<file path="config.mk">
export PLATFORM = ihp-sg13g2
export DESIGN_NAME = amber128_mem_arb_flat
export DESIGN_NICKNAME = d
export VERILOG_FILES = /design/src/rtl/amber128_mem_arb_pkg.sv /design/src/rtl/amber128_mem_arb_if.sv /design/src/rtl/amber128_mem_arb_pick.sv /design/src/rtl/amber128_mem_arb.sv /design/src/flat_wrapper.sv
export SDC_FILE = /design/constraint.sdc
export NUM_CORES = 1
export LEC_CHECK = 0
export BUFFER_PORTS_ARGS = -buffer_cell sg13g2_buf_2
export CELL_PAD_IN_SITES_DETAIL_PLACEMENT = 0
export CELL_PAD_IN_SITES_GLOBAL_PLACEMENT = 1
export CORE_AREA = 25 25 267 270
export CTS_CLUSTER_DIAMETER = 50
export DETAILED_ROUTE_END_ITERATION = 8
export DIE_AREA = 0 0 292 295
export GPL_TIMING_DRIVEN = 0
export HOLD_SLACK_MARGIN = 0.12
export PLACE_DENSITY = 0.62
export SLEW_MARGIN = 20
export SYNTH_ARGS = -nofsm -noshare
export SYNTH_HDL_FRONTEND = slang
export SYNTH_HIERARCHICAL = 1
export SYNTH_SLANG_ARGS = --single-unit
</file>
<file path="constraint.sdc">
create_clock -name clk -period 2.4 [get_ports clk]
set_input_delay 0.48 -clock clk [delete_from_list [all_inputs] [get_ports clk]]
set_output_delay 0.48 -clock clk [all_outputs]
set_load 0.05 [all_outputs]
</file>
<file path="src/rtl/amber128_mem_arb_pkg.sv">
// rtl/amber128_mem_arb_pkg.sv - shared types and constants for the 128-bit memory port arbiter
package amber128_mem_arb_pkg;

  typedef enum logic [1:0] {
    OWN_NONE,
    OWN_IF,
    OWN_DM
  } amber128_mem_owner_e;

  typedef enum logic [2:0] {
    IDLE,
    WAIT_IF,
    WAIT_DM,
    ERR_IF,
    ERR_DM
  } amber128_mem_arb_state_e;

  localparam logic [63:0] AMBER128_MEM_ALIGN_MASK = 64'hF;

  function automatic logic amber128_mem_misaligned(input logic [63:0] addr);
    return (addr & AMBER128_MEM_ALIGN_MASK) != 64'd0;
  endfunction

endpackage

</file>
<file path="src/rtl/amber128_mem_arb_if.sv">
// rtl/amber128_mem_arb_if.sv - fetch, data and memory handshake bundle of the arbiter
interface amber128_mem_arb_if;
  logic         if_req_i;
  logic [63:0]  if_addr_i;
  logic         if_gnt_o;
  logic         if_rvalid_o;
  logic [127:0] if_rdata_o;
  logic         if_err_o;
  logic         dm_req_i;
  logic         dm_we_i;
  logic [63:0]  dm_addr_i;
  logic [127:0] dm_wdata_i;
  logic         dm_gnt_o;
  logic         dm_rvalid_o;
  logic         dm_err_o;
  logic [127:0] dm_rdata_o;
  logic         mem_req_o;
  logic         mem_we_o;
  logic [63:0]  mem_addr_o;
  logic [127:0] mem_wdata_o;
  logic         mem_gnt_i;
  logic         mem_rvalid_i;
  logic         mem_err_i;
  logic [127:0] mem_rdata_i;

  modport slave (
    input  if_req_i, if_addr_i, dm_req_i, dm_we_i, dm_addr_i, dm_wdata_i,
    input  mem_gnt_i, mem_rvalid_i, mem_err_i, mem_rdata_i,
    output if_gnt_o, if_rvalid_o, if_rdata_o, if_err_o,
    output dm_gnt_o, dm_rvalid_o, dm_err_o, dm_rdata_o,
    output mem_req_o, mem_we_o, mem_addr_o, mem_wdata_o
  );

  modport master (
    output if_req_i, if_addr_i, dm_req_i, dm_we_i, dm_addr_i, dm_wdata_i,
    output mem_gnt_i, mem_rvalid_i, mem_err_i, mem_rdata_i,
    input  if_gnt_o, if_rvalid_o, if_rdata_o, if_err_o,
    input  dm_gnt_o, dm_rvalid_o, dm_err_o, dm_rdata_o,
    input  mem_req_o, mem_we_o, mem_addr_o, mem_wdata_o
  );
endinterface

</file>
<file path="src/rtl/amber128_mem_arb_pick.sv">
// rtl/amber128_mem_arb_pick.sv - winner selection: lock holder, else data unless fetch is starved
module amber128_mem_arb_pick
  import amber128_mem_arb_pkg::*;
#(
  parameter int STARVE_LIMIT = 4,
  parameter int CNT_W        = $clog2(STARVE_LIMIT + 1)
) (
  input  logic                if_req,
  input  logic                dm_req,
  input  logic [CNT_W-1:0]    starve_cnt,
  input  amber128_mem_owner_e lock_owner,
  output amber128_mem_owner_e winner
);

  always_comb begin
    winner = OWN_NONE;
    if (lock_owner != OWN_NONE) begin
      winner = lock_owner;
    end else if (dm_req && !(if_req && starve_cnt == CNT_W'(STARVE_LIMIT))) begin
      winner = OWN_DM;
    end else if (if_req) begin
      winner = OWN_IF;
    end
  end

endmodule

</file>
<file path="src/rtl/amber128_mem_arb.sv">
// rtl/amber128_mem_arb.sv - one-outstanding arbiter sharing the 128-bit memory port between fetch and data
module amber128_mem_arb
  import amber128_mem_arb_pkg::*;
#(
  parameter int STARVE_LIMIT = 4,
  parameter int CNT_W        = $clog2(STARVE_LIMIT + 1)
) (
  input  logic               clk,
  input  logic               rst,
  amber128_mem_arb_if.slave  bus
);

  amber128_mem_arb_state_e state, state_nxt;
  amber128_mem_owner_e     lock_owner, lock_nxt, winner;
  logic [CNT_W-1:0]        starve_cnt, starve_nxt;
  logic [63:0]             win_addr;
  logic                    win_bad;
  logic                    granted;

  amber128_mem_arb_pick #(
    .STARVE_LIMIT (STARVE_LIMIT),
    .CNT_W        (CNT_W)
  ) u_pick (
    .if_req     (bus.if_req_i),
    .dm_req     (bus.dm_req_i),
    .starve_cnt (starve_cnt),
    .lock_owner (lock_owner),
    .winner     (winner)
  );

  always_ff @(posedge clk or posedge rst) begin
    if (rst) begin
      state      <= IDLE;
      lock_owner <= OWN_NONE;
      starve_cnt <= '0;
    end else begin
      state      <= state_nxt;
      lock_owner <= lock_nxt;
      starve_cnt <= starve_nxt;
    end
  end

  assign win_addr = (winner == OWN_DM) ? bus.dm_addr_i : bus.if_addr_i;
  assign win_bad  = amber128_mem_misaligned(win_addr);

  // Outputs are held at 0 while rst is high so the reset state is visible immediately.
  always_comb begin
    state_nxt       = state;
    lock_nxt        = lock_owner;
    starve_nxt      = starve_cnt;
    granted         = 1'b0;
    bus.if_gnt_o    = 1'b0;
    bus.if_rvalid_o = 1'b0;
    bus.if_err_o    = 1'b0;
    bus.if_rdata_o  = '0;
    bus.dm_gnt_o    = 1'b0;
    bus.dm_rvalid_o = 1'b0;
    bus.dm_err_o    = 1'b0;
    bus.dm_rdata_o  = '0;
    bus.mem_req_o   = 1'b0;
    bus.mem_we_o    = 1'b0;
    bus.mem_addr_o  = '0;
    bus.mem_wdata_o = '0;
    if (!rst) begin
      unique case (state)
        IDLE: begin
          if (winner != OWN_NONE) begin
            if (win_bad) begin
              granted   = 1'b1;
              lock_nxt  = OWN_NONE;
              state_nxt = (winner == OWN_DM) ? ERR_DM : ERR_IF;
            end else begin
              bus.mem_req_o   = 1'b1;
              bus.mem_addr_o  = win_addr;
              bus.mem_we_o    = (winner == OWN_DM) && bus.dm_we_i;
              bus.mem_wdata_o = (winner == OWN_DM) ? bus.dm_wdata_i : '0;
              granted         = bus.mem_gnt_i;
              if (bus.mem_gnt_i) begin
                lock_nxt  = OWN_NONE;
                state_nxt = (winner == OWN_DM) ? WAIT_DM : WAIT_IF;
              end else begin
                lock_nxt  = winner;
              end
            end
            bus.if_gnt_o = granted && (winner == OWN_IF);
            bus.dm_gnt_o = granted && (winner == OWN_DM);
            // Consecutive data grants only count while fetch is actually waiting.
            if (granted) begin
              if (winner == OWN_IF || !bus.if_req_i) begin
                starve_nxt = '0;
              end else if (starve_cnt != CNT_W'(STARVE_LIMIT)) begin
                starve_nxt = starve_cnt + CNT_W'(1);
              end
            end
          end
        end
        WAIT_IF: begin
          if (bus.mem_rvalid_i) begin
            bus.if_rvalid_o = 1'b1;
            bus.if_err_o    = bus.mem_err_i;
            bus.if_rdata_o  = bus.mem_rdata_i;
            state_nxt       = IDLE;
          end
        end
        WAIT_DM: begin
          if (bus.mem_rvalid_i) begin
            bus.dm_rvalid_o = 1'b1;
            bus.dm_err_o    = bus.mem_err_i;
            bus.dm_rdata_o  = bus.mem_rdata_i;
            state_nxt       = IDLE;
          end
        end
        ERR_IF: begin
          bus.if_rvalid_o = 1'b1;
          bus.if_err_o    = 1'b1;
          state_nxt       = IDLE;
        end
        ERR_DM: begin
          bus.dm_rvalid_o = 1'b1;
          bus.dm_err_o    = 1'b1;
          state_nxt       = IDLE;
        end
        default: state_nxt = IDLE;
      endcase
    end
  end

endmodule

</file>
<file path="src/flat_wrapper.sv">
// flat-port wrapper written by rule: the top's interface ports become plain ports
module amber128_mem_arb_flat import amber128_mem_arb_pkg::*;
#(
  parameter int STARVE_LIMIT = 4,
  parameter int CNT_W        = $clog2(STARVE_LIMIT + 1)
)
  (clk, rst, bus_if_req_i, bus_if_addr_i, bus_dm_req_i, bus_dm_we_i, bus_dm_addr_i, bus_dm_wdata_i, bus_mem_gnt_i, bus_mem_rvalid_i, bus_mem_err_i, bus_mem_rdata_i, bus_if_gnt_o, bus_if_rvalid_o, bus_if_rdata_o, bus_if_err_o, bus_dm_gnt_o, bus_dm_rvalid_o, bus_dm_err_o, bus_dm_rdata_o, bus_mem_req_o, bus_mem_we_o, bus_mem_addr_o, bus_mem_wdata_o);
  amber128_mem_arb_if bus_i ();
  input  logic clk;
  input  logic rst;
  input wire logic [$bits(bus_i.if_req_i)-1:0] bus_if_req_i;
  input wire logic [$bits(bus_i.if_addr_i)-1:0] bus_if_addr_i;
  input wire logic [$bits(bus_i.dm_req_i)-1:0] bus_dm_req_i;
  input wire logic [$bits(bus_i.dm_we_i)-1:0] bus_dm_we_i;
  input wire logic [$bits(bus_i.dm_addr_i)-1:0] bus_dm_addr_i;
  input wire logic [$bits(bus_i.dm_wdata_i)-1:0] bus_dm_wdata_i;
  input wire logic [$bits(bus_i.mem_gnt_i)-1:0] bus_mem_gnt_i;
  input wire logic [$bits(bus_i.mem_rvalid_i)-1:0] bus_mem_rvalid_i;
  input wire logic [$bits(bus_i.mem_err_i)-1:0] bus_mem_err_i;
  input wire logic [$bits(bus_i.mem_rdata_i)-1:0] bus_mem_rdata_i;
  output wire logic [$bits(bus_i.if_gnt_o)-1:0] bus_if_gnt_o;
  output wire logic [$bits(bus_i.if_rvalid_o)-1:0] bus_if_rvalid_o;
  output wire logic [$bits(bus_i.if_rdata_o)-1:0] bus_if_rdata_o;
  output wire logic [$bits(bus_i.if_err_o)-1:0] bus_if_err_o;
  output wire logic [$bits(bus_i.dm_gnt_o)-1:0] bus_dm_gnt_o;
  output wire logic [$bits(bus_i.dm_rvalid_o)-1:0] bus_dm_rvalid_o;
  output wire logic [$bits(bus_i.dm_err_o)-1:0] bus_dm_err_o;
  output wire logic [$bits(bus_i.dm_rdata_o)-1:0] bus_dm_rdata_o;
  output wire logic [$bits(bus_i.mem_req_o)-1:0] bus_mem_req_o;
  output wire logic [$bits(bus_i.mem_we_o)-1:0] bus_mem_we_o;
  output wire logic [$bits(bus_i.mem_addr_o)-1:0] bus_mem_addr_o;
  output wire logic [$bits(bus_i.mem_wdata_o)-1:0] bus_mem_wdata_o;
  assign bus_i.if_req_i = bus_if_req_i;
  assign bus_i.if_addr_i = bus_if_addr_i;
  assign bus_i.dm_req_i = bus_dm_req_i;
  assign bus_i.dm_we_i = bus_dm_we_i;
  assign bus_i.dm_addr_i = bus_dm_addr_i;
  assign bus_i.dm_wdata_i = bus_dm_wdata_i;
  assign bus_i.mem_gnt_i = bus_mem_gnt_i;
  assign bus_i.mem_rvalid_i = bus_mem_rvalid_i;
  assign bus_i.mem_err_i = bus_mem_err_i;
  assign bus_i.mem_rdata_i = bus_mem_rdata_i;
  assign bus_if_gnt_o = bus_i.if_gnt_o;
  assign bus_if_rvalid_o = bus_i.if_rvalid_o;
  assign bus_if_rdata_o = bus_i.if_rdata_o;
  assign bus_if_err_o = bus_i.if_err_o;
  assign bus_dm_gnt_o = bus_i.dm_gnt_o;
  assign bus_dm_rvalid_o = bus_i.dm_rvalid_o;
  assign bus_dm_err_o = bus_i.dm_err_o;
  assign bus_dm_rdata_o = bus_i.dm_rdata_o;
  assign bus_mem_req_o = bus_i.mem_req_o;
  assign bus_mem_we_o = bus_i.mem_we_o;
  assign bus_mem_addr_o = bus_i.mem_addr_o;
  assign bus_mem_wdata_o = bus_i.mem_wdata_o;
  amber128_mem_arb #(.STARVE_LIMIT(STARVE_LIMIT), .CNT_W(CNT_W)) u_core (.clk(clk), .rst(rst), .bus(bus_i));
endmodule
</file>
* After elaboration in Yosys (flattened, before gate mapping)
Index checks and enable logic that the tools add are counted.
** Storage, ports and cells
- Bits of input ports :: 392
- Register bits :: 8
** Operators by class
- Muxes and demuxes :: 57
- Reduce and logical (&&, ||, !) cells :: 17
- Bitwise logic cells :: 1
- Equality and inequality tests :: 11
- Add/sub/neg operators :: 1
** Operators by type and width (number)
- $mux W128 :: 10
- $mux W64 :: 5
- $reduce_bool A64 Y1 :: 1
- $mux W1 :: 25
- $mux W3 :: 7
- $mux W2 :: 5
- $pmux W1 S2 :: 4
- $eq A3 B2 Y1 const B :: 2
- $eq A3 B3 Y1 const B :: 2
- $pmux W3 S2 :: 1
- $reduce_bool A2 Y1 :: 3
- $logic_and A1 B1 Y1 :: 5
- $reduce_and A5 Y1 :: 1
- $ne A2 B1 Y1 const B :: 2
- $reduce_and A4 Y1 :: 1
- $add A3 B1 Y3 const B :: 1
- $eq A3 B1 Y1 const B :: 1
- $logic_not A3 Y1 :: 1
- $ne A3 B2 Y1 const B :: 1
- $ne A3 B3 Y1 const B :: 1
- $reduce_and A3 Y1 :: 1
- $eq A2 B1 Y1 const B :: 1
- $eq A2 B2 Y1 const B :: 1
- $logic_not A1 Y1 :: 2
- 3 further kinds :: 3

* Logic depth before layout (Yosys ltp)
Gate-level depths: netlist of the first run.
- Depth in word-level cells :: 17
- Gate-level depth with buffers :: 11

* By module
The synthesis of the first run kept the hierarchy.
** By module, submodules not included
- amber128_mem_arb :: area an instance 7226.7 um^2, cells an instance 724, times used 1
- amber128_mem_arb_pick :: area an instance 70.8 um^2, cells an instance 8, times used 1

* Least setup slack after synthesis of the first run
Ideal clock, no wire load.
- Path kind :: input to output
- From :: input bus_dm_req_i
- To :: output bus_mem_addr_o[54]
- Buffers on the path :: 3
- Path slack :: 0.267 ns
- Data arrival time :: 1.653 ns
- Stages :: 9
- Data required time :: 1.920 ns
- Cell sequence :: nor2b_1 a21o_1 nor2b_2 buf_2 a22oi_1 nand2b_1 buf_2 buf_4 a21oi_1
** Between the ends
- Cells in the longest elaborated chain, start to end :: 10
- Elaborated cells on any way between the ends :: 11
- Those cells by class :: 1 x eq/ne; 7 x mux; 3 x reduce/logical
** Ends and longest elaborated chain
- start, declared :: RTL line flat_wrapper.sv:13 : input wire logic [$bits(bus_i.dm_req_i)-1:0] bus_dm_req_i;
- $logic_and A1 B1 Y1 (*) :: RTL line amber128_mem_arb_pick.sv:19 : end else if (dm_req && !(if_req && starve_cnt == CNT_W'(STARVE_LIMIT))) begin
- $mux W2 (*) :: RTL line amber128_mem_arb_pick.sv:19
- $mux W2 (*) :: RTL line amber128_mem_arb_pick.sv:17 : if (lock_owner != OWN_NONE) begin
- named net u_core.winner[1] :: RTL line amber128_mem_arb.sv:14 : amber128_mem_owner_e lock_owner, lock_nxt, winner;
- $eq A2 B2 Y1 :: RTL line amber128_mem_arb.sv:43 : assign win_addr = (winner == OWN_DM) ? bus.dm_addr_i : bus.if_addr_i;
- $mux W64 :: RTL line amber128_mem_arb.sv:43
- $reduce_bool A64 Y1 :: RTL line amber128_mem_arb_pkg.sv:21 : return (addr & AMBER128_MEM_ALIGN_MASK) != 64'd0;
- $mux W64 :: RTL line amber128_mem_arb.sv:68 : if (win_bad) begin
- $mux W64 (*) :: RTL line amber128_mem_arb.sv:67 : if (winner != OWN_NONE) begin
- $mux W64 (*) :: RTL line amber128_mem_arb.sv:65 : unique case (state)
- $mux W64 (*) :: RTL line amber128_mem_arb.sv:64 : if (!rst) begin
- end, declared :: RTL line flat_wrapper.sv:31 : output wire logic [$bits(bus_i.mem_addr_o)-1:0] bus_mem_addr_o;
Mark *: on every way through the listed nets, which the timed path passes. The rest lies on a longest branch.

* Final worst setup path of the first run
- From :: input bus_dm_req_i
- To :: output bus_mem_wdata_o[120]
** Between the ends
- Cells in the longest elaborated chain, start to end :: 10
- Elaborated cells on any way between the ends :: 12
- Those cells by class :: 1 x eq/ne; 8 x mux; 3 x reduce/logical
** Ends and longest elaborated chain
- $logic_and A1 B1 Y1 (*) :: RTL line amber128_mem_arb_pick.sv:19
- $mux W2 (*) :: RTL line amber128_mem_arb_pick.sv:19
- $mux W2 (*) :: RTL line amber128_mem_arb_pick.sv:17
- named net u_core.winner[0] :: RTL line amber128_mem_arb.sv:14
- $eq A2 B2 Y1 :: RTL line amber128_mem_arb.sv:43, amber128_mem_arb.sv:76
- $mux W64 :: RTL line amber128_mem_arb.sv:43
- $reduce_bool A64 Y1 :: RTL line amber128_mem_arb_pkg.sv:21
- $mux W128 :: RTL line amber128_mem_arb.sv:68
- $mux W128 (*) :: RTL line amber128_mem_arb.sv:67
- $mux W128 (*) :: RTL line amber128_mem_arb.sv:65
- $mux W128 (*) :: RTL line amber128_mem_arb.sv:64
- end, declared :: RTL line flat_wrapper.sv:32 : output wire logic [$bits(bus_i.mem_wdata_o)-1:0] bus_mem_wdata_o;
Marked as above.

==> results of run 1 <==
flip-flops by register name, indices dropped and copies added, names as in the netlist:
register and count:
u_core/lock_owner 2, u_core/state 3, u_core/starve_cnt 3
path summary, 6_finish.rpt:
check,cells past startpoint,to,start,slack [ps]
setup / recovery,14,bus_mem_wdata_o[120],bus_dm_req_i,90
hold / removal,2,u_core/lock_owner[1]$_DFFE_PP0P_,u_core/lock_owner[1]$_DFFE_PP0P_,300
setup reg to reg,11,u_core/state[0]$_DFFE_PP0P_,u_core/starve_cnt[0]$_DFFE_PP0P_,1040
hold reg to reg,2,u_core/lock_owner[1]$_DFFE_PP0P_,u_core/lock_owner[1]$_DFFE_PP0P_,300
max in group asynchronous,2,u_core/lock_owner[1]$_DFFE_PP0P_,rst,1620
min in group asynchronous,2,u_core/state[0]$_DFFE_PP0P_,rst,760
critical path, stage by stage:
cell	delay, ps
buf_2	60
nor2b_1	110
a21oi_1	80
buf_2	80
buf_4	90
nor2b_2	50
and3_2	170
buf_8	90
buf_8	70
buf_4	100
buf_8	80
buf_2	110
and2_1	140
buf_8	110
placed cells by master, fill, tap and decap left out, types with 2 or more instances in the layout:
cell      instances
inv_2             2
nor2_1            4
nor3_1            7
buf_2           807
buf_1            36
nand2_1         131
a21oi_1          52
buf_4           100
mux2_1            2
a21oi_2          14
buf_16           12
nor2b_1           5
nand2b_2          2
and2_1          385
nor2b_2           2
dfrbpq_1          8
nand2b_1          5
nor4_2            4
buf_8            34
nand4_1           3
nand3_1           4
tielo             4
a21o_1            2
inv_1             7
o21ai_1           9
report_power, final:
group	switching, mW	internal [mW]
Sequential	0.0225	0.237
Combinational	1.28	0.741
Clock	0.0350	0.0917
Total	1.34	1.07
stage by stage:
step | hold WS, ps | utilization [%] | setup TNS (ps) | setup slack (ps) | total power [mW]
detailed placement | 299.1 | 26.42 | -63020 | -670.9 | 2.213
floorplan | 271.3 | - | 0 | 267.3 | 1.423
global placement | 296.3 | 25.61 | -163.3 | -40.37 | 2.141
CTS | 306.0 | 27.13 | 0 | 0.04041 | 2.368
finish | 299.0 | 28.47 | 0 | 91.14 | 2.415
global route | 321.6 | 28.47 | -200.7 | -27.50 | 2.569
what timing repair did:
item,CTS,global route
endpoints found under the setup margin,284,311
pin swaps,1,4
resized for setup,82,132
setup buffers,2,4
hold buffers,0,0
metal layers:
metal	part of all wire, %	wire length (µm)
Metal5	0.016	12
Metal4	3.6	2665
Metal3	45	33550
Metal2	51	37850
area by class of cell:
class                      count  area, µm²
sequential                     8      391.9
buffer                        73       1168
multi-input combinational    640       5773
clock buffer                   3      70.76
fill                        4273      41780
timing repair buffer         913       9141
tie                            4      29.03
inverter                       9      52.62
kinds of logic after synthesis:
| family | share of synthesized area (%) |
|---|---|
| flip-flops | 5.370 |
| multiplexers | 0.4973 |
| AO/OA/AOI/OAI | 10.27 |
| AND/OR/NAND/NOR | 67.13 |
| other | 0.09945 |
| buffers and inverters | 16.63 |
==> out/metrics.yaml, run 1 <==
status:
  status: "finished, final reports clean"
timing:
  drv_slew: 0
  timing.fmax_ghz: 0.4331
  setup_violations: 0
  drv_fanout: 0
  hold_violations: 0
  tightestPinTransition_ps: 383.3
  clock_skew_ps: 1.263
  relSlewSlack_pct: 84.71
  layout_min_cycle_time_ps: 2309
  post-route-period-util_pct: 96.20
pwr:
  leakage_nw: 2734
  peakVddDrop_v: 0.002432
  powerDensity_nw_per_um2: 145.2
floorplan:
  start_util_pct: 12.49
  die_h_um: 295
  nWellTaps: 0
  die_area_um2: 86140
  fp.dieW_um: 292
  rows: 64
  coreArea_um2: 58410
  pin_count: 848
synthesis:
  synth_largest_area_cell: "and2_1"
  synth_area_leaders: "and2_1 (48%), nand2_1 (13%), a21oi_1 (8.1%)"
  synthFlopType: "dfrbpq_1"
  postSynthAreaPerCell_um2: 9.969
  synth_cell_types: 31
  yosysMostFrequentCell: "and2_1"
  netlist_instances: 732
  yosys_warnings: 5
  synth_sequential_area_ratio_pct: 5.370
  synth-seq-cells: 8
  yosysTopAreaCellShare_pct: 47.99
  synthTopCellsByCount: "and2_1 (386), nand2_1 (131), a21oi_1 (65), buf_2 (32), buf_1 (17)"
  netlist_area_um2: 7298
placed_design:
  place_area_um2: 15430
  dp_hpwl_mm: 69.32
  gp_congestion: 0.7506
  dp_cells: 1642
  port_buffers: 842
clock_tree:
  h-tree-depth: 1
  clk_latency_ps: 120
  tritoncts: "built"
  cts_buffer_depth: 2
  cts-root-buf: "buf_8"
  cts.sinks: 8
  clkTransAtPathRegs_ps: 20
  numCtsBuffers: 3
final_layout:
  final_nets: 2044
  area_growth_syn_to_layout_pct: 127.8
  final_area_um2: 16630
  antenna_cells: 0
  drive_gt1_share_pct: 59.45
  final_cells: 1650
worst_setup_path:
  worst_setup_path_start_kind: "input pin"
  critPathMaxFanout: 8
  crit_required_ps: 1920
  criticalPathCategory: "input pin to output pin"
  crit_path_end_kind: "output pin"
  cp.arrival_ps: 1830
routing:
  via_per_inst: 5.064
  drc_errors: 0
  ant_nets: 0
  drt_iter0_drc: 555
  wire_per_inst_um: 44.89
  dr.pass1.iters: 5
  routed_wl_mm: 74.08
  vias: 8356
global_route:
  antenna_found_initial: 0
  grt_max_degree: 9
  use_metal2_pct: 24.66
  grt_pass1_wl_mm: 90.94
  grt_use_total_pct: 10.44
  grt_use_metal4_pct: 0.9595
  grt-busiest-layer: "Metal2"
  grt-ovfl-total: 0
  grt_use_metal3_pct: 17.05
  grt_pass1_vias: 8388
run:
  cap_violations: 0
hold_path:
  min_path_type: "flip-flop to flip-flop"
Note: power is estimated with default switching activity, not from simulation.
==> run 2: changes to the inputs <==
Settings changed: BUFFER_PORTS_ARGS -buffer_cell sg13g2_buf_2 to unset, CTS_BUF_LIST set to sg13g2_buf_16, DONT_BUFFER_PORTS set to 1, PLACE_DENSITY 0.62 to 0.32.
==> out/metrics.yaml, run 2 (same netlist as run 1, synthesis figures left out) <==
status:
  status: "finished, final reports clean"
pwr:
  p_switching_mw: 1.260  # -6.1%
  seqPwrFrac_pct: 12.3  # +1.6 points
  switching_share_pct: 59.53  # +4.0 points
  leakage_nw: 3127  # +14%
  powerDensity_nw_per_um2: 243.4  # +68%
  peakVddDrop_v: 0.001231  # -49%
  power_frac_comb_pct: 76.9  # -7.0 points
  internal_power_mw: 0.8537  # -20%
  pwr-share-clk_pct: 10.9  # +5.6 points
final_layout:
  area_growth_syn_to_layout_pct: 19.17
  reg_top3: "u_core/starve_cnt (3), u_core/state (3), u_core/lock_owner (2)"
  final_nets: 1204  # -41%
  antenna_cells: 0  # unchanged
  final_common_cell: "and2_1"
  fill_cells: 4487  # +5.0%
  final_cell_mix: "and2_1 (288), nand2_1 (130), and2_2 (98)"
  drive_gt1_share_pct: 32.10  # -27 points
  final_cells: 810  # -51%
worst_setup_path:
  crit_path_end_kind: "output pin"
  criticalPathCategory: "input pin to output pin"
  crit_required_ps: 1920  # about the same
  cp.arrival_ps: 1820  # about the same
  critPathMaxFanout: 8  # unchanged
  worst_setup_path_start_kind: "input pin"
timing:
  hold_violations: 0  # unchanged
  clock_skew_ps: 0.2326  # -1.030 ps
  tightestPinTransition_ps: 902.0  # +518.8 ps
  tns_ps: 0  # unchanged
  timing.fmax_ghz: 0.4355  # +0.55%
  layout_min_cycle_time_ps: 2296  # -12.71 ps
  post-route-period-util_pct: 95.67  # -0.53 points
  drv_fanout: 0  # unchanged
  relSlewSlack_pct: 64.03  # -21 points
  setup_violations: 0  # unchanged
  drv_slew: 0  # unchanged
placed_design:
  port_buffers: 0  # -100%
  dp_cells: 799  # -51%
  gp_congestion: 0.7416  # -1.2%
  dp_hpwl_mm: 53.17  # -23%
routing:
  routed_wl_mm: 56.39  # -24%
  ant_nets: 0  # unchanged
  drc_errors: 0  # unchanged
  drt_iter0_drc: 414  # -25%
  vias: 5249  # -37%
  dr.pass1.iters: 4  # -1
  wire_per_inst_um: 69.62  # +55%
  via_per_inst: 6.480  # +28%
clock_tree:
  cts-root-buf: "buf_16"
  numCtsBuffers: 3  # unchanged
  clk_latency_ps: 120  # about the same
  cts-hold-fix-buffers: 0  # unchanged
  tritoncts: "built"
  clkTransAtPathRegs_ps: 20  # about the same
  h-tree-depth: 1  # unchanged
  cts_buffer_depth: 2  # unchanged
  cts.sinks: 8  # unchanged
global_route:
  antenna_found_initial: 0  # unchanged
  grt_pass1_vias: 5649  # -33%
  grt-ovfl-total: 0  # unchanged
  grt_pass1_wl_mm: 69.26  # -24%
  grt_max_degree: 11  # +2
  grt_use_total_pct: 7.842  # -2.6 points
run:
  cap_violations: 0  # unchanged
floorplan:
  rows: 64  # unchanged
  fp.dieW_um: 292  # unchanged
  nWellTaps: 0  # unchanged
  die_area_um2: 86140  # unchanged
  coreArea_um2: 58410  # unchanged
  die_h_um: 295  # unchanged
  start_util_pct: 12.49  # unchanged
  pin_count: 848  # unchanged
hold_path:
  min_path_type: "flip-flop to flip-flop"
## run 2: changes by cell type in the layout (fill, tap and decap cells not counted), sizes merged
cell  delta
buf    -840
## run 2: per-layer routing
metal	vias to the layer above	share of wire (%)	routed length (µm)	track usage, %
Metal5	-	0	0	0
Metal4	0	2.0	1153	0.1111
Metal3	105	46	25920	13.14
Metal2	2738	52	29310	18.70
Metal1	2406	-	-	-
## run 2: critical path, stage by stage
cell and delay [ps]:
buf_4 60, buf_4 90, nor4_2 130, buf_2 130
and3_2 160, buf_8 90, buf_16 70, buf_8 120
buf_16 100, buf_2 110, and2_1 260
## run 2: power groups by stage
stage / combinational [mW] / sequential, mW / clock, mW
2_1_floorplan: 1.17 / 0.256 / 0
3_3_place_gp: 1.46 / 0.263 / 0
3_5_place_dp: 1.52 / 0.262 / 0
4_1_cts: 1.60 / 0.261 / 0.228
5_1_grt: 1.76 / 0.264 / 0.235
6_report: 1.63 / 0.260 / 0.230
## run 2: final cells by class
type                    instances  area [µm²]  share of cell area [%]
multi-input cells             640        6185                   71.12
plain buffers                  72        1185                   13.62
repair buffers                 74       714.9                   8.220
flip-flops and latches          8       391.9                   4.507
clock buffers                   3       136.1                   1.565
inverters                       9       54.43                  0.6259
tie cells                       4       29.03                  0.3338
## run 2: per-stage QoR
| step | power [mW] | hold WS [ps] | utilization, % | area [µm²] | worst slack [ps] |
|---|---|---|---|---|---|
| final | 2.117 | 301.3 | 14.89 | 8696 | 103.9 |
| after global routing | 2.258 | 335.4 | 14.89 | 8696 | -6.821 |
| after CTS | 2.088 | 299.5 | 14.52 | 8482 | 0.9530 |
| after detailed placement | 1.785 | 293.4 | 13.33 | 7784 | -739.6 |
| after global placement | 1.722 | 308.8 | 12.53 | 7319 | -221.2 |
| after floorplan | 1.423 | 271.3 | - | 7319 | 267.3 |
## run 2: final timing paths
| path | startpoint | to | slack, ps | cells past startpoint |
|---|---|---|---|---|
| max | rst | bus_mem_wdata_o[101] | 100 | 11 |
| min in group asynchronous | rst | u_core/lock_owner[1]$_DFFE_PP0P_ | 760 | 2 |
| max in group asynchronous | rst | u_core/starve_cnt[1]$_DFFE_PP0P_ | 1620 | 2 |
| max reg2reg | u_core/starve_cnt[0]$_DFFE_PP0P_ | u_core/starve_cnt[1]$_DFFE_PP0P_ | 1010 | 9 |
| min | u_core/lock_owner[1]$_DFFE_PP0P_ | u_core/lock_owner[1]$_DFFE_PP0P_ | 300 | 2 |
| min reg2reg | u_core/lock_owner[1]$_DFFE_PP0P_ | u_core/lock_owner[1]$_DFFE_PP0P_ | 300 | 2 |
## run 2: repair_timing
action | 4_1_cts | 5_1_grt
setup buffers | 4 | 5
pin swaps | 12 | 12
endpoints found under the setup margin | 195 | 253
cloned | 0 | 0
resized for setup | 166 | 45
==> run 3: changes to the inputs <==
Settings changed: ABC_CLOCK_PERIOD_IN_PS set to 2400, CORE_AREA 25 25 267 270 to 20 20 270 273, DIE_AREA 0 0 292 295 to 0 0 290 293, PLACE_DENSITY 0.32 to 0.3.
==> out/metrics.yaml, run 3 (same netlist as run 1, synthesis figures left out) <==
worst_setup_path:
  cp.arrival_ps: 1890  # +70 ps
  crit_required_ps: 1920  # about the same
  critPathMaxFanout: 8  # unchanged
  critPathTopFamily: "simple AND/OR/NAND/NOR gates"
  critical_path.max_stage_delay_ps: 580  # +320 ps
  crit_path_end_kind: "output pin"
  rr_worst_depth: 9  # unchanged
  r2r_start: "u_core/starve_cnt[0]$_DFFE_PP0P_"
  timing.rr.end: "u_core/starve_cnt[0]$_DFFE_PP0P_"
  criticalPathCategory: "input pin to output pin"
  critPathBufInv: 4  # -4
  crit_chain: "nand4_1 > a21oi_2 > buf_2 > buf_4 > nor2b_2 > buf_8 > buf_8 > nand2_1 > a21oi_1 > nor3_1"
  slowest_stage: "nor3_1"
  worst_setup_path_start_kind: "input pin"
  cpMostUsedCell: "buf_8"
  rrSetupSlack_ps: 900  # -110 ps
timing:
  whs_ps: 294.0  # -7.270 ps
  clock_skew_ps: 1.133  # +0.9005 ps
  setup_violations: 0  # unchanged
  timing.fmax_ghz: 0.4215  # -3.2%
  tightestPinTransition_ps: 824.7  # -77.37 ps
  rsz0062_at_grt: "true"
  drv_slew: 0  # unchanged
  relSlewSlack_pct: 67.11  # +3.1 points
  tns_ps: 0  # unchanged
  layout_min_cycle_time_ps: 2373  # +76.44 ps
  final.setup.worst_slack_ps: 27.41  # -76.44 ps
  hold_violations: 0  # unchanged
  drv_fanout: 0  # unchanged
  post-route-period-util_pct: 98.86  # +3.2 points
clock_tree:
  clkTransAtPathRegs_ps: 20  # about the same
  numCtsBuffers: 3  # unchanged
  cts.sinks: 8  # unchanged
  h-tree-depth: 1  # unchanged
  cts_buffer_depth: 2  # unchanged
  cts-root-buf: "buf_16"
  clk_latency_ps: 120  # about the same
  tritoncts: "built"
floorplan:
  die_area_um2: 84970  # -1.4%
  rows: 66  # +3.1%
  fp.dieW_um: 290  # -0.68%
  nWellTaps: 0  # unchanged
  coreArea_um2: 62270  # +6.6%
  pin_count: 848  # unchanged
  start_util_pct: 11.72  # -0.77 points
  die_h_um: 293  # -0.68%
placed_design:
  dp_cells: 799  # unchanged
  pre_cts_ws_ps: -841.0  # -101.5 ps
  dp_hpwl_mm: 50.33  # -5.3%
  place_area_um2: 7784  # unchanged
  gp_congestion: 0.7680  # +3.6%
  port_buffers: 0  # unchanged
global_route:
  antenna_found_initial: 5  # +5
  grt_use_metal3_pct: 11.79  # -1.4 points
  grt_pass1_wl_mm: 67.74  # -2.2%
  grt_use_total_pct: 7.660  # -0.18 points
  grt-busiest-layer: "Metal2"
  grt_use_metal4_pct: 0.8057  # +0.69 points
  grt-ovfl-total: 0  # unchanged
  grt_max_degree: 11  # unchanged
  use_metal2_pct: 18.93  # +0.23 points
  grt_pass1_vias: 5591  # -1.0%
routing:
  via_per_inst: 6.520  # +0.62%
  wl_metal3_mm: 22.99  # -11%
  metal2Wirelength_mm: 28.30  # -3.4%
  dr.pass1.iters: 4  # unchanged
  wire_per_inst_um: 66.13  # -5.0%
  ant_nets: 0  # unchanged
  drt_iter0_drc: 323  # -22%
  wl_metal4_mm: 2.303  # +100%
  routed_wl_mm: 53.63  # -4.9%
  vias: 5288  # +0.74%
  drc_errors: 0  # unchanged
final_layout:
  final_area_um2: 8724  # +0.31%
  reg_top3: "u_core/starve_cnt (3), u_core/state (3), u_core/lock_owner (2)"
  fill_cells: 4740  # +5.6%
  drive_gt1_share_pct: 34.03  # +1.9 points
  area_growth_syn_to_layout_pct: 19.54
  final_cell_mix: "and2_1 (274), nand2_1 (131), and2_2 (112)"
  final_cells: 811  # +0.12%
  final_nets: 1202  # -0.17%
  postLayoutCoreUtil_pct: 14.01  # -0.88 points
  final_common_cell: "and2_1"
run:
  cap_violations: 0  # unchanged
pwr:
  peakVddDrop_v: 0.002208  # +79%
  power_mw: 2.080  # -1.7%
  powerDensity_nw_per_um2: 238.4  # -2.1%
  leakage_nw: 3380  # +8.1%
hold_path:
  whs_path_depth: 2  # unchanged
  min_path_type: "flip-flop to flip-flop"
  hold_end: "u_core/lock_owner[1]$_DFFE_PP0P_"
  min_from: "u_core/lock_owner[1]$_DFFE_PP0P_"
status:
  status: "finished, final reports clean"
-- run 3: cell count changes in the layout (fill, tap and decap cells not counted), sizes merged --
cell	before	now
antennanp	0	3
buf	149	147
-- run 3: worst max path at each step --
stage	start	end	slack (ps)	cells after the start
CTS	bus_if_req_i	bus_if_gnt_o	-40	10
floorplan	bus_dm_req_i	bus_mem_addr_o[54]	270	9
global route	bus_if_req_i	bus_if_gnt_o	-70	10
global placement	bus_if_req_i	bus_mem_addr_o[41]	-180	8
detailed placement	rst	bus_mem_wdata_o[73]	-840	10
finish	bus_if_req_i	bus_dm_gnt_o	30	10
-- run 3: per-layer routing --
metal | part of all wire [%] | vias up
Metal1 | - | 2394
Metal2 | 53 | 2737
Metal3 | 43 | 151
Metal4 | 4.3 | 6
Metal5 | 0.076 | -
-- run 3: worst reg2reg max path, stage by stage, from the launching register on --
cell and delay, ps:
dfrbpq_1 220, inv_2 40, nand4_1 190, a21oi_2 100, buf_2 90, buf_4 110
nor2_1 50, a21oi_1 210, nand2_1 220, mux2_1 160
-- run 3: cell type report --
| cell class | count | area, µm² | share of cell area (%) |
|---|---|---|---|
| plain buffers | 73 | 1183 | 13.56 |
| tie cells | 4 | 29.03 | 0.3328 |
| multi-input cells | 640 | 6232 | 71.44 |
| diodes | 3 | 16.33 | 0.1872 |
| clock buffers | 3 | 136.1 | 1.560 |
| inverters | 9 | 54.43 | 0.6240 |
| repair buffers | 71 | 680.4 | 7.799 |
| flip-flops and latches | 8 | 391.9 | 4.493 |
-- run 3: timing repair --
| action | in CTS | in global routing |
|---|---|---|
| resized for setup | 152 | 70 |
| setup endpoints to repair | 193 | 217 |
| setup buffers | 6 | 0 |
| pin swaps | 12 | 11 |
| hold buffers | 0 | 0 |
-- run 3: where the power goes --
group | internal, mW | switching (mW)
Combinational | 0.418 | 1.17
Sequential | 0.237 | 0.0242
Clock | 0.181 | 0.0450
Total | 0.837 | 1.24
